[config.mk]
export PLATFORM = asap7
export DESIGN_NAME = chacha_block_ctrl
export DESIGN_NICKNAME = d
export VERILOG_FILES = /design/src/rtl/chacha_pkg.sv /design/src/rtl/chacha_round_counter.sv /design/src/rtl/chacha_block_ctrl.sv
export SDC_FILE = /design/constraint.sdc
export NUM_CORES = 1
export LEC_CHECK = 0
export ABC_CLOCK_PERIOD_IN_PS = 490
export BUFFER_PORTS_ARGS = -buffer_cell BUFx2_ASAP7_75t_R
export CAP_MARGIN = 20
export CORE_AREA = 1.5 1.5 10.4 10.6
export CORNER = WC
export CTS_BUF_LIST = BUFx8_ASAP7_75t_R
export CTS_CLUSTER_SIZE = 12
export DETAILED_ROUTE_END_ITERATION = 8
export DIE_AREA = 0 0 11.9 12.1
export PLACE_DENSITY = 0.89
export SETUP_SLACK_MARGIN = 15.0
export SLEW_MARGIN = 25
export SYNTH_ARGS = -nofsm -noshare
export SYNTH_HDL_FRONTEND = slang
export SYNTH_SLANG_ARGS = --single-unit
[constraint.sdc]
# times in ps, capacitances in fF
create_clock -name clk_i -period 490 [get_ports clk_i]
set_input_delay 98 -clock clk_i [delete_from_list [all_inputs] [get_ports clk_i]]
set_output_delay 98 -clock clk_i [all_outputs]
set_load 1 [all_outputs]
[src/rtl/chacha_pkg.sv]
// Shared types and constants for the ChaCha20 block sequencing controller.
// Holds the FSM state encoding, default round/counter sizes and round index width.
// No logic lives here; only declarations shared by the controller and its round counter.
package chacha_pkg;

    localparam int CHACHA_ROUNDS   = 20;
    localparam int CHACHA_CTR_BITS = 32;

    // Wide enough to hold round indices 0..CHACHA_ROUNDS inclusive.
    localparam int ROUND_W = 5;

    typedef enum logic [2:0] {
        ST_IDLE  = 3'd0,
        ST_LOAD  = 3'd1,
        ST_ROUND = 3'd2,
        ST_FINAL = 3'd3,
        ST_OUT   = 3'd4
    } state_e;

    // Width of a counter that must reach lat-1; never below one bit.
    function automatic int lat_width(input int lat);
        return (lat > 1) ? $clog2(lat) : 1;
    endfunction

endpackage

[src/rtl/chacha_round_counter.sv]
// Round sequencer: latency counter plus round index for the ChaCha round loop.
// Latency: load_o fires when the latency counter reaches QR_LATENCY-1, decoded from flops only.
// Backpressure: none; advances only while adv_i is high, frozen otherwise.
module chacha_round_counter
    import chacha_pkg::*;
#(
    parameter int ROUNDS     = CHACHA_ROUNDS,
    parameter int QR_LATENCY = 1
) (
    input  logic               clk_i,
    input  logic               rst_ni,
    input  logic               clr_i,
    input  logic               in_round_i,
    input  logic               adv_i,
    output logic [ROUND_W-1:0] round_o,
    output logic               load_o,
    output logic               last_o,
    output logic               diag_o
);

    localparam int LAT_W = lat_width(QR_LATENCY);

    logic [LAT_W-1:0]   lat_q;
    logic [ROUND_W-1:0] round_q;
    logic               tick;

    // The round result is loadable on the final latency cycle of the round.
    assign tick    = (lat_q == LAT_W'(QR_LATENCY - 1));
    assign load_o  = in_round_i & tick;
    assign last_o  = (round_q == ROUND_W'(ROUNDS - 1));
    assign diag_o  = round_q[0];
    assign round_o = round_q;

    // Latency counter wraps each round; round index steps on the wrap.
    always_ff @(posedge clk_i or negedge rst_ni) begin
        if (!rst_ni) begin
            lat_q   <= '0;
            round_q <= '0;
        end else if (clr_i) begin
            lat_q   <= '0;
            round_q <= '0;
        end else if (adv_i) begin
            if (tick) begin
                lat_q   <= '0;
                round_q <= round_q + ROUND_W'(1);
            end else begin
                lat_q   <= lat_q + LAT_W'(1);
            end
        end
    end

endmodule

[src/rtl/chacha_block_ctrl.sv]
// ChaCha20 block controller: sequences init load, ROUNDS round loads, final add-back, then output.
// Latency: start at T -> LOAD T+1, round k at T+1+k*QR_LATENCY, FINAL one cycle later, valid next.
// Backpressure: out_valid_o holds until out_ready_i; start accepted only in IDLE.
module chacha_block_ctrl
    import chacha_pkg::*;
#(
    parameter int ROUNDS     = CHACHA_ROUNDS,
    parameter int QR_LATENCY = 1,
    parameter int CTR_BITS   = CHACHA_CTR_BITS
) (
    input  logic                clk_i,
    input  logic                rst_ni,
    input  logic                start_valid_i,
    output logic                start_ready_o,
    input  logic                cont_i,
    input  logic                abort_i,
    input  logic                ctr_load_i,
    input  logic [CTR_BITS-1:0] ctr_i,
    output logic [CTR_BITS-1:0] ctr_o,
    output logic                init_load_o,
    output logic                round_load_o,
    output logic                diag_o,
    output logic                final_load_o,
    output logic [ROUND_W-1:0]  round_o,
    output logic                out_valid_o,
    input  logic                out_ready_i,
    output logic                ctr_wrap_o,
    output logic                busy_o
);

    state_e              state_q;
    logic [CTR_BITS-1:0] ctr_q;
    logic [CTR_BITS-1:0] ctr_inc_d;
    logic                wrap_q;
    logic                rc_load;
    logic                rc_last;
    logic                rc_clr;
    logic                rc_in_round;
    logic                rc_adv;

    assign rc_clr      = (state_q == ST_LOAD);
    assign rc_in_round = (state_q == ST_ROUND);
    // An abort freezes the round index so it keeps showing where the block stopped.
    assign rc_adv      = rc_in_round & ~abort_i;

    chacha_round_counter #(
        .ROUNDS     (ROUNDS),
        .QR_LATENCY (QR_LATENCY)
    ) u_round_counter (
        .clk_i      (clk_i),
        .rst_ni     (rst_ni),
        .clr_i      (rc_clr),
        .in_round_i (rc_in_round),
        .adv_i      (rc_adv),
        .round_o    (round_o),
        .load_o     (rc_load),
        .last_o     (rc_last),
        .diag_o     (diag_o)
    );

    // Counter increments modulo 2^CTR_BITS; the carry-out is detected separately.
    assign ctr_inc_d = ctr_q + CTR_BITS'(1);

    // Main sequencer: state, block counter and sticky wrap flag; abort overrides everything.
    always_ff @(posedge clk_i or negedge rst_ni) begin
        if (!rst_ni) begin
            state_q <= ST_IDLE;
            ctr_q   <= '0;
            wrap_q  <= 1'b0;
        end else if (abort_i) begin
            state_q <= ST_IDLE;
        end else begin
            case (state_q)
                ST_IDLE: begin
                    if (ctr_load_i) begin
                        ctr_q  <= ctr_i;
                        wrap_q <= 1'b0;
                    end
                    if (start_valid_i) begin
                        state_q <= ST_LOAD;
                    end
                end
                ST_LOAD: begin
                    state_q <= ST_ROUND;
                end
                ST_ROUND: begin
                    if (rc_load && rc_last) begin
                        state_q <= ST_FINAL;
                    end
                end
                ST_FINAL: begin
                    state_q <= ST_OUT;
                end
                ST_OUT: begin
                    if (out_ready_i) begin
                        ctr_q <= ctr_inc_d;
                        if (&ctr_q) begin
                            wrap_q <= 1'b1;
                        end
                        state_q <= cont_i ? ST_LOAD : ST_IDLE;
                    end
                end
                default: begin
                    state_q <= ST_IDLE;
                end
            endcase
        end
    end

    // All outputs are decoded from flops; only start_ready_o mirrors the idle state directly.
    assign start_ready_o = (state_q == ST_IDLE);
    assign busy_o        = (state_q != ST_IDLE);
    assign init_load_o   = (state_q == ST_LOAD);
    assign round_load_o  = rc_load;
    assign final_load_o  = (state_q == ST_FINAL);
    assign out_valid_o   = (state_q == ST_OUT);
    assign ctr_o         = ctr_q;
    assign ctr_wrap_o    = wrap_q;

endmodule

[asap7_excerpts/config.mk]
# Some lines of asap7/config.mk
# The design's config.mk overrides what is set with ?=.
export DONT_USE_CELLS          = *x1p*_ASAP7* *xp*_ASAP7*
export DONT_USE_CELLS          += SDF* ICG*
export IO_PLACER_H             ?= M4
export IO_PLACER_V             ?= M5
export PLACE_DENSITY ?= 0.60
export MIN_ROUTING_LAYER       ?= M2
export MIN_CLK_ROUTING_LAYER   ?= M4
export MAX_ROUTING_LAYER       ?= M7
[asap7_excerpts/tech.lef]
# Some lines of asap7/lef/asap7_tech_1x_201209.lef
LAYER M1
  TYPE ROUTING ;
  DIRECTION VERTICAL ;
  PITCH 0.036 ;
  WIDTH 0.018 ;
END M1
LAYER M2
  TYPE ROUTING ;
  DIRECTION HORIZONTAL ;
  WIDTH 0.018 ;
  PITCH 0.045 0.036 ;
END M2
LAYER M3
  TYPE ROUTING ;
  DIRECTION VERTICAL ;
  PITCH 0.036 ;
  WIDTH 0.018 ;
END M3
LAYER M4
  TYPE ROUTING ;
  DIRECTION HORIZONTAL ;
  PITCH 0.048 ;
  WIDTH 0.024 ;
END M4
LAYER M5
  TYPE ROUTING ;
  DIRECTION VERTICAL ;
  PITCH 0.048 ;
  WIDTH 0.024 ;
END M5
LAYER M6
  TYPE ROUTING ;
  DIRECTION HORIZONTAL ;
  PITCH 0.064 ;
  WIDTH 0.032 ;
END M6
LAYER M7
  TYPE ROUTING ;
  DIRECTION VERTICAL ;
  PITCH 0.064 ;
  WIDTH 0.032 ;
  TYPE ROUTING ;
  DIRECTION VERTICAL ;
END M7
# Some lines of asap7/lef/asap7sc7p5t_28_R_1x_220121a.lef
SITE asap7sc7p5t
  CLASS CORE ;
  SIZE 0.054 BY 0.270 ;
END asap7sc7p5t
[asap7_excerpts/setRC.tcl]
# Some lines of asap7/setRC.tcl
# Resistance in kohm and capacitance in fF, per um of wire. Final timing uses extracted values instead.
set_layer_rc -layer M2 -resistance 4.62311E-02 -capacitance 1.84542E-01
set_layer_rc -layer M3 -resistance 3.63251E-02 -capacitance 1.53955E-01
set_layer_rc -layer M4 -resistance 2.03083E-02 -capacitance 1.89434E-01
set_layer_rc -layer M5 -resistance 1.93005E-02 -capacitance 1.71593E-01
set_layer_rc -layer M6 -resistance 1.18619E-02 -capacitance 1.76146E-01
set_layer_rc -layer M7 -resistance 1.25311E-02 -capacitance 1.47030E-01
set_wire_rc -signal -resistance 3.23151E-02 -capacitance 1.73323E-01
set_wire_rc -clock -resistance 5.13971E-02 -capacitance 1.44549E-01
[asap7_excerpts/cells.lib]
/* Parts of the Liberty data used for synthesis and timing (excerpt, values as in the source).
   Cells: for some kinds of gate, the type with the most instances after synthesis. It also covers
   part of the worst setup path after synthesis. Some of that path's arcs have their delay table,
   with only the index points near the path's slews and loads. The other tables are samples, cut to
   their first index points. Units and nominal conditions, the same in each file, are given once.
   Other cells, attributes and tables are omitted. */
/* asap7/lib/NLDM/asap7sc7p5t_AO_RVT_SS_nldm_211120.lib.gz */
library (asap7sc7p5t_AO_RVT_SS_nldm_211120) {
  delay_model : table_lookup;
  capacitive_load_unit (1,ff);
  leakage_power_unit : "1pW";
  time_unit : "1ps";
  voltage_unit : "1V";
  nom_temperature : 100;
  nom_voltage : 0.63;
  operating_conditions (PVT_0P63V_100C) {
    process : 1;
    temperature : 100;
    voltage : 0.63;
  }
  power_lut_template (power_template_7x7_x1) {
    variable_1 : input_transition_time;
    variable_2 : total_output_net_capacitance;
  }
  cell (AO21x1_ASAP7_75t_R) {
    area : 0.08748;
    leakage_power () {
      value : 1595.57;
    }
    pin (Y) {
      direction : output;
      function : "(A1 * A2) + (B)";
      internal_power () {
        related_pin : "B";
        when : "(!A1 * !A2)";
        rise_power (power_template_7x7_x1) {
          index_1 ("5, 10, 20");
          index_2 ("0.72, 1.44");
          values ( \
            "0.0825674, 0.085276", \
            "0.0801757, 0.0829891", \
            "0.0757783, 0.0782676" \
          );
        }
      }
    }
    pin (A1) {
      direction : input;
      capacitance : 0.514506;
      rise_capacitance : 0.514506;
      fall_capacitance : 0.50706;
    }
    pin (A2) {
      direction : input;
      capacitance : 0.528252;
      rise_capacitance : 0.528014;
      fall_capacitance : 0.528252;
    }
    pin (B) {
      direction : input;
      capacitance : 0.529141;
      rise_capacitance : 0.525341;
      fall_capacitance : 0.529141;
    }
  }
}
/* asap7/lib/NLDM/asap7sc7p5t_INVBUF_RVT_SS_nldm_220122.lib.gz */
library (asap7sc7p5t_INVBUF_RVT_SS_nldm_211120) {
  lu_table_template (delay_template_7x7_x1) {
    variable_1 : input_net_transition;
    variable_2 : total_output_net_capacitance;
  }
  cell (BUFx6f_ASAP7_75t_R) {
    area : 0.1458;
    pin (Y) {
      direction : output;
      function : "A";
      timing () {
        related_pin : "A";
        timing_sense : positive_unate;
        timing_type : combinational;
        cell_fall (delay_template_7x7_x1) {
          index_1 ("20, 40");
          index_2 ("5.76, 11.52, 23.04");
          values ( \
            "32.1925, 37.8381, 47.8333", \
            "39.0962, 44.7122, 54.6717" \
          );
        }
      }
    }
    pin (A) {
      direction : input;
      capacitance : 1.11924;
      rise_capacitance : 1.11924;
      fall_capacitance : 1.11802;
    }
  }
  cell (INVx1_ASAP7_75t_R) {
    area : 0.04374;
    leakage_power () {
      value : 707.158;
    }
    pin (Y) {
      direction : output;
      function : "!A";
    }
    pin (A) {
      direction : input;
      capacitance : 0.578766;
      rise_capacitance : 0.578766;
      fall_capacitance : 0.578112;
    }
  }
}
/* asap7/lib/NLDM/asap7sc7p5t_SEQ_RVT_SS_nldm_220123.lib */
library (asap7sc7p5t_SEQ_RVT_SS_nldm_220123) {
  lu_table_template (delay_template_7x7) {
    variable_1 : input_net_transition;
    variable_2 : total_output_net_capacitance;
  }
  power_lut_template (passive_power_template_7x1) {
    variable_1 : input_transition_time;
  }
  cell (DFFASRHQNx1_ASAP7_75t_R) {
    area : 0.37908;
    leakage_power () {
      value : 4004.39;
    }
    pin (QN) {
      direction : output;
      function : "IQN";
      timing () {
        related_pin : "CLK";
        timing_sense : non_unate;
        timing_type : rising_edge;
        cell_fall (delay_template_7x7) {
          index_1 ("5, 10, 20");
          index_2 ("2.88, 5.76");
          values ( \
            "103.894, 124.444", \
            "105.75, 126.286", \
            "109.433, 129.978" \
          );
        }
      }
    }
    pin (CLK) {
      direction : input;
      capacitance : 0.433982;
      rise_capacitance : 0.433982;
      fall_capacitance : 0.433396;
      internal_power () {
        when : "(!D * !RESETN * !SETN * !QN)";
        rise_power (passive_power_template_7x1) {
          index_1 ("5, 10");
          values ( \
            "0.212268, 0.210696" \
          );
        }
      }
    }
    pin (D) {
      direction : input;
      capacitance : 0.527811;
      rise_capacitance : 0.527811;
      fall_capacitance : 0.521693;
    }
    pin (RESETN) {
      direction : input;
      capacitance : 0.704025;
      rise_capacitance : 0.704025;
      fall_capacitance : 0.701066;
    }
    pin (SETN) {
      direction : input;
      capacitance : 1.02641;
      rise_capacitance : 1.02641;
      fall_capacitance : 1.0259;
    }
    ff (IQN,IQNN) {
      clear : "!SETN";
      clocked_on : "CLK";
      next_state : "!D";
      preset : "!RESETN";
    }
  }
}
/* asap7/lib/NLDM/asap7sc7p5t_SIMPLE_RVT_SS_nldm_211120.lib.gz */
library (asap7sc7p5t_SIMPLE_RVT_SS_nldm_211120) {
  lu_table_template (delay_template_7x7_x1) {
    variable_1 : input_net_transition;
    variable_2 : total_output_net_capacitance;
  }
  cell (AND4x1_ASAP7_75t_R) {
    area : 0.10206;
    pin (Y) {
      direction : output;
      function : "(A * B * C * D)";
      timing () {
        related_pin : "A";
        timing_sense : positive_unate;
        timing_type : combinational;
        cell_rise (delay_template_7x7_x1) {
          index_1 ("20, 40");
          index_2 ("0.72, 1.44");
          values ( \
            "42.5681, 49.0651", \
            "48.3751, 54.798" \
          );
        }
      }
    }
    pin (A) {
      direction : input;
      capacitance : 0.553061;
      rise_capacitance : 0.552403;
      fall_capacitance : 0.553061;
    }
    pin (B) {
      direction : input;
      capacitance : 0.510941;
      rise_capacitance : 0.510941;
      fall_capacitance : 0.502132;
    }
    pin (C) {
      direction : input;
      capacitance : 0.507309;
      rise_capacitance : 0.507309;
      fall_capacitance : 0.496968;
    }
    pin (D) {
      direction : input;
      capacitance : 0.526481;
      rise_capacitance : 0.526481;
      fall_capacitance : 0.514802;
    }
  }
  cell (NAND3x1_ASAP7_75t_R) {
    area : 0.16038;
    pin (Y) {
      direction : output;
      function : "(!A) + (!B) + (!C)";
      timing () {
        related_pin : "C";
        timing_sense : negative_unate;
        timing_type : combinational;
        cell_rise (delay_template_7x7_x1) {
          index_1 ("20, 40, 80");
          index_2 ("0.72, 1.44, 2.88");
          values ( \
            "25.7117, 30.7018, 40.155", \
            "33.1053, 38.0944, 47.6489", \
            "45.269, 51.6593, 62.7538" \
          );
        }
      }
    }
    pin (A) {
      direction : input;
      capacitance : 1.2053;
      rise_capacitance : 1.2042;
      fall_capacitance : 1.2053;
    }
    pin (B) {
      direction : input;
      capacitance : 1.17111;
      rise_capacitance : 1.17111;
      fall_capacitance : 1.12726;
    }
    pin (C) {
      direction : input;
      capacitance : 1.11928;
      rise_capacitance : 1.11928;
      fall_capacitance : 1.06684;
    }
  }
  cell (OR3x1_ASAP7_75t_R) {
    area : 0.08748;
    pin (Y) {
      direction : output;
      function : "(A) + (B) + (C)";
      timing () {
        related_pin : "C";
        timing_sense : positive_unate;
        timing_type : combinational;
        cell_fall (delay_template_7x7_x1) {
          index_1 ("20, 40");
          index_2 ("0.72, 1.44, 2.88, 5.76");
          values ( \
            "46.2898, 51.8108, 60.8392, 76.32", \
            "49.9615, 55.4759, 64.4735, 79.9924" \
          );
        }
      }
    }
    pin (A) {
      direction : input;
      capacitance : 0.549179;
      rise_capacitance : 0.549179;
      fall_capacitance : 0.548439;
    }
    pin (B) {
      direction : input;
      capacitance : 0.510903;
      rise_capacitance : 0.504309;
      fall_capacitance : 0.510903;
    }
    pin (C) {
      direction : input;
      capacitance : 0.511424;
      rise_capacitance : 0.50249;
      fall_capacitance : 0.511424;
    }
  }
  cell (OR4x1_ASAP7_75t_R) {
    area : 0.10206;
    pin (Y) {
      direction : output;
      function : "(A) + (B) + (C) + (D)";
      timing () {
        related_pin : "B";
        timing_sense : positive_unate;
        timing_type : combinational;
        cell_fall (delay_template_7x7_x1) {
          index_1 ("5, 10, 20");
          index_2 ("0.72, 1.44, 2.88");
          values ( \
            "53.5933, 59.8954, 70.001", \
            "54.46, 60.7786, 70.8689", \
            "56.2461, 62.5703, 72.6589" \
          );
        }
      }
    }
    pin (A) {
      direction : input;
      capacitance : 0.553988;
      rise_capacitance : 0.553988;
      fall_capacitance : 0.55117;
    }
    pin (B) {
      direction : input;
      capacitance : 0.50988;
      rise_capacitance : 0.503481;
      fall_capacitance : 0.50988;
    }
    pin (C) {
      direction : input;
      capacitance : 0.505853;
      rise_capacitance : 0.497947;
      fall_capacitance : 0.505853;
    }
    pin (D) {
      direction : input;
      capacitance : 0.524946;
      rise_capacitance : 0.515291;
      fall_capacitance : 0.524946;
    }
  }
  cell (OR5x1_ASAP7_75t_R) {
    area : 0.11664;
    pin (Y) {
      direction : output;
      function : "(A) + (B) + (C) + (D) + (E)";
      timing () {
        related_pin : "D";
        timing_sense : positive_unate;
        timing_type : combinational;
        cell_fall (delay_template_7x7_x1) {
          index_1 ("20, 40, 80");
          index_2 ("0.72, 1.44, 2.88");
          values ( \
            "72.6214, 79.7066, 90.896", \
            "75.9131, 82.9926, 94.1743", \
            "81.584, 88.6694, 99.8168" \
          );
        }
      }
    }
    pin (A) {
      direction : input;
      capacitance : 0.483058;
      rise_capacitance : 0.483058;
      fall_capacitance : 0.480976;
    }
    pin (B) {
      direction : input;
      capacitance : 0.434739;
      rise_capacitance : 0.428503;
      fall_capacitance : 0.434739;
    }
    pin (C) {
      direction : input;
      capacitance : 0.433194;
      rise_capacitance : 0.425076;
      fall_capacitance : 0.433194;
    }
    pin (D) {
      direction : input;
      capacitance : 0.434474;
      rise_capacitance : 0.424912;
      fall_capacitance : 0.434474;
    }
    pin (E) {
      direction : input;
      capacitance : 0.47167;
      rise_capacitance : 0.461119;
      fall_capacitance : 0.47167;
    }
  }
}
# Use of the excerpt's cells after synthesis
[synth_cells_by_type]
columns = ["cell_type", "count", "total_area_um2"]
rows = [
  ["INVx1", 55, 2.406],
  ["DFFASRHQNx1", 41, 15.542],
  ["AO21x1", 32, 2.799],
  ["OR3x1", 31, 2.712],
  ["OR4x1", 17, 1.735],
  ["OR5x1", 4, 0.467],
  ["AND4x1", 4, 0.408],
  ["NAND3x1", 2, 0.321],
  ["BUFx6f", 2, 0.292],
  ["types not in the excerpt (22)", 146, 15.032],
  ["total", 334, 41.713],
]

# Cell delays on the worst setup path before layout
# No wires, ideal clock.
[synth_launch]
path_type = "register to register"
launch_clk_at_ps = 0.0
[synth_path_arcs]
columns = ["cell_type", "pins", "edge_in_out", "in_slew_ps", "fanout", "load_cap_fF", "cell_delay_ps"]
rows = [
  ["DFFASRHQNx1", "CLK -> QN", "rise -> fall", 0.0, 6, 4.30, 112.1],
  ["OR5x1", "D -> Y", "fall -> fall", 73.3, 2, 1.02, 83.6],
  ["OR3x1", "C -> Y", "fall -> fall", 29.9, 3, 2.13, 57.9],
  ["BUFx6f", "A -> Y", "fall -> fall", 32.7, 10, 5.86, 36.7],
  ["OR4x1", "B -> Y", "fall -> fall", 17.6, 2, 1.94, 65.6],
  ["NAND3x1", "C -> Y", "fall -> rise", 35.6, 1, 0.55, 30.3],
  ["AND4x1", "A -> Y", "rise -> rise", 32.7, 1, 0.53, 44.5],
]
[synth_capture]
arrival_ps = 430.9
required_ps = 453.8
setup_slack_ps = 22.9

==> summary.txt <==
Timing
  • Setup repair after global routing missed its margin: no
  • Number of slew-limit violations in the final report: 0
  • Hold Slack: roughly 56 ps
  • Final Critical Period: 465 ps
  • Least-Margin Pin Slew: around 170 ps
  • Final worst clock skew: a little under 3 ps
  • Slew margin rel.: around 47%
  • Final worst slack: between 20 and 30 ps
  • Max Freq: 2150 MHz
  • Number of failing hold endpoints at the final stage: 0
  • Accumulated negative setup slack: 0 ps
  • Portion of the clock cycle consumed by the worst path in the final layout: a little over nine tenths
  • Setup violation total in the final timing report: 0

Route
  • Length of routed M3 wiring: 520 µm
  • Top metal layer carrying routed signals: M5
  • Avg WL per Cell: ~1.9 µm
  • Initial DRC count: 114
  • M4 Wirelength: between 100 and 150 µm
  • Residual DRC count: 0
  • Routed WL: between 1000 and 1500 µm
  • Total routed wire length on the M2 layer: between 300 and 400 µm
  • Routed vias/inst: around 6.9
  • Via count of the routed design: 3717
  • Number of iterations in the first detailed-routing pass: 3
  • Antenna viol nets, final: 0

Synth
  • Mean instance size in the synthesized netlist: 0.125 µm²
  • Dominant cell type by area after synthesis: DFFASRHQNx1_ASAP7_75t_R
  • Proportion of netlist area held by the largest area contributor: between 30% and 40%
  • Number of warnings printed during yosys synthesis: 1
  • Leading cell types by total area after synthesis: DFFASRHQNx1_ASAP7_75t_R, AO21x1_ASAP7_75t_R, OR3x1_ASAP7_75t_R
  • Synthesized area: ~42 µm²
  • Primary FF master, synth: DFFASRHQNx1_ASAP7_75t_R
  • Share of synthesized flip-flops with an asynchronous set or reset: 100%
  • Sequential fraction of the synthesis area: between 30% and 40%
  • Post-synth cell types: 31
  • Most common cell in the synthesized netlist: INVx1_ASAP7_75t_R
  • Number of flip-flops and latches in the synthesized netlist: 41
  • Commonest cells in the netlist: INVx1_ASAP7_75t_R, DFFASRHQNx1_ASAP7_75t_R, AO21x1_ASAP7_75t_R
  • Post-Synthesis Cells: ~330

Global routing
  • Wire length of the first global-routing pass: ~1600 µm
  • GRT Overall Usage: 8.56%
  • Maximum number of pins on one net before global-route repair: 38
  • Vias in the first global route: 3475
  • GR Overflow Total: 0

Placed design
  • Placed Area: 52.3 µm²
  • Pre-CTS WS: 19.9 ps
  • Number of placed cells counting well taps: 530
  • HPWL after DPL: around 800 µm
  • Placer Congestion: about 0.54
  • Count of buffers inserted at the top-level ports: 83

CTS
  • Total clock buffers created by CTS: 5
  • Number of clock sinks: 41
  • CTS tree: built
  • Root Driver: BUFx8_ASAP7_75t_R
  • Post-CTS Hold Buffers: 0
  • Number of H-tree levels: 2
  • Clock network latency to the later pin of the worst-skew pair: a little under 70 ps
  • Clock-pin slew on the worst setup and hold paths: ~23 ps
  • Longest Clk Path Bufs: 2

Final layout
  • Layout overhead on the synthesized area: 27.9%
  • Layout cell share with drive strength beyond 1: 37.4%
  • Total number of nets in the final design: about 510
  • Post-layout util: 67.6%
  • Antenna diodes: 0
  • Post-route insts no fill: 537
  • Post-Layout Inst Area: 53.3 µm²
  • Fill cell instance count of the final layout: about 450

Setup path
  • Top fanout value on the critical path: 17
  • Sum of buffers and inverters on the critical path: 4
  • R2r endpoint: ctr_o[20]
  • Ordered list of cells on the worst path: INVx1 > OR3x1 > INVx3 > BUFx6f > BUFx2
  • Worst Setup Start Kind: flip-flop
  • Critical Path Sink Type: output pin
  • Slowest-stage cell, CP: DFFASRHQNx1_ASAP7_75t_R
  • Cell count of the worst reg-to-reg path: 6
  • Critical Path Max Stage Delay: between 100 and 150 ps
  • Critical register-to-register path startpoint: ctr_o[12]
  • Data required time of the critical path: slightly below 400 ps
  • Critical path class: flip-flop to output pin
  • Arr. time, crit path: approximately 370 ps
  • Family of cells with the greatest summed delay on the critical path: buffers and inverters
  • Slack of the worst reg-to-reg path: about 29 ps

Die
  • Floorplan die area: roughly 140 µm²
  • Die X-Extent: ~12 µm
  • Count of boundary I/O pins: 84
  • Core Footprint: 78.9 µm²
  • Die height: between 10 and 15 µm
  • Row count: 33
  • Initial standard-cell utilization of the core: a little over half

Power
  • Total leakage power: roughly 540 nW
  • PwrDens: roughly 6400 mW/mm²
  • Overall power of the completed layout: 0.341 mW
  • Worst vdd ir: around 1.7 mV

Run status
  • Result of the run: finished, final reports clean

Run
  • Maxcap violations: 0

Hold path
  • Hold crit path type: input port to async pin
==> worst reg2reg max path: cells and delay by family, from the launching register on <==
kind	cells	stage delay, ps
flops	1	94
compound gates	2	56
buf+inv	1	52
simple gates	3	232
==> how the worst max path moves through the flow <==
stage | startpoint | end | slack, ps | cells after the start
6_report | state_q[0] | out_valid_o | 25 | 5
4_1_cts | ctr_o[12] | ctr_o[20] | 19 | 6
2_1_floorplan | ctr_o[11] | ctr_o[29] | 23 | 6
5_1_grt | state_q[0] | out_valid_o | 15 | 5
3_3_place_gp | ctr_o[12] | ctr_o[20] | 28 | 6
3_5_place_dp | ctr_o[12] | ctr_o[20] | 20 | 6
==> flip-flops by register name, summed over array words and instances (netlist names) <==
signal                   cells
ctr_o                       32
u_round_counter.round_o      5
ctr_wrap_o                   1
state_q                      3
==> power by group <==
part           switching [mW]  total (mW)  internal [mW]
registers              0.0212       0.127          0.106
logic                  0.0799       0.162         0.0812
clock network          0.0248      0.0524         0.0276
==> repair_timing <==
item | 4_1_cts | 5_1_grt
setup endpoints to repair | 1 | 2
setup buffers | 1 | 0
cloned | 0 | 0
resized for setup | 0 | 1
==> cell type report <==
| type | count | area (µm²) | area share [%] |
|---|---|---|---|
| inverters | 55 | 2.43 | 4.56 |
| tie cells | 41 | 1.79 | 3.36 |
| repair buffers | 113 | 8.73 | 16.4 |
| clock buffers | 5 | 0.875 | 1.64 |
| clock inverters | 1 | 0.0583 | 0.109 |
| well taps | 66 | 1.92 | 3.61 |
| multi-input cells | 215 | 22.0 | 41.2 |
| flip-flops and latches | 41 | 15.5 | 29.1 |
==> kinds of logic (layout without fill, tap and decap cells) <==
| group | after synthesis | in the layout | synth area share, % |
|---|---|---|---|
| buffers and inverters | 77 | 174 | 9.96 |
| and+or+nand+nor | 115 | 115 | 26.0 |
| xor gates and xnor gates | 1 | 1 | 0.384 |
| AOI/OAI and AO/OA | 99 | 99 | 26.3 |
| other | 1 | 41 | 0.105 |
| DFF | 41 | 41 | 37.3 |
==> placed cells by master (no fill, tap or decap) <==
cell type,synthesis,final
OAI21x1_ASAP7_75t_R,7,7
OA211x2_ASAP7_75t_R,3,3
OR2x2_ASAP7_75t_R,14,14
BUFx8_ASAP7_75t_R,0,5
AND2x2_ASAP7_75t_R,10,10
NAND3x1_ASAP7_75t_R,2,2
AO32x1_ASAP7_75t_R,3,3
INVx2_ASAP7_75t_R,0,1
AO21x1_ASAP7_75t_R,32,32
AOI21x1_ASAP7_75t_R,7,7
OA222x2_ASAP7_75t_R,1,1
DFFASRHQNx1_ASAP7_75t_R,41,41
AND3x1_ASAP7_75t_R,13,13
BUFx3_ASAP7_75t_R,0,1
AND5x1_ASAP7_75t_R,5,5
OA21x2_ASAP7_75t_R,21,21
OR3x2_ASAP7_75t_R,0,1
NOR3x1_ASAP7_75t_R,1,1
INVx3_ASAP7_75t_R,0,1
OA22x2_ASAP7_75t_R,5,5
OAI22x1_ASAP7_75t_R,3,3
OR5x1_ASAP7_75t_R,4,4
BUFx6f_ASAP7_75t_R,2,6
XNOR2x2_ASAP7_75t_R,1,1
OR4x1_ASAP7_75t_R,17,17
INVx1_ASAP7_75t_R,55,54
AO221x1_ASAP7_75t_R,1,1
AO22x1_ASAP7_75t_R,11,11
OR3x1_ASAP7_75t_R,31,30
TIEHIx1_ASAP7_75t_R,1,41
AND4x1_ASAP7_75t_R,4,4
NOR2x1_ASAP7_75t_R,8,8
BUFx2_ASAP7_75t_R,20,105
AOI22x1_ASAP7_75t_R,4,4
NAND2x1_ASAP7_75t_R,6,6
AOI211x1_ASAP7_75t_R,1,1
BUFx5_ASAP7_75t_R,0,1
==> metal layers <==
metal	GRT usage [%]	vias to the layer above
M1	-	1409
M2	18.7	1957
M3	17.6	296
M4	2.75	55
M5	2.53	0
M6	0	0
M7	0	-
Note: power is estimated with default switching activity, not from simulation.
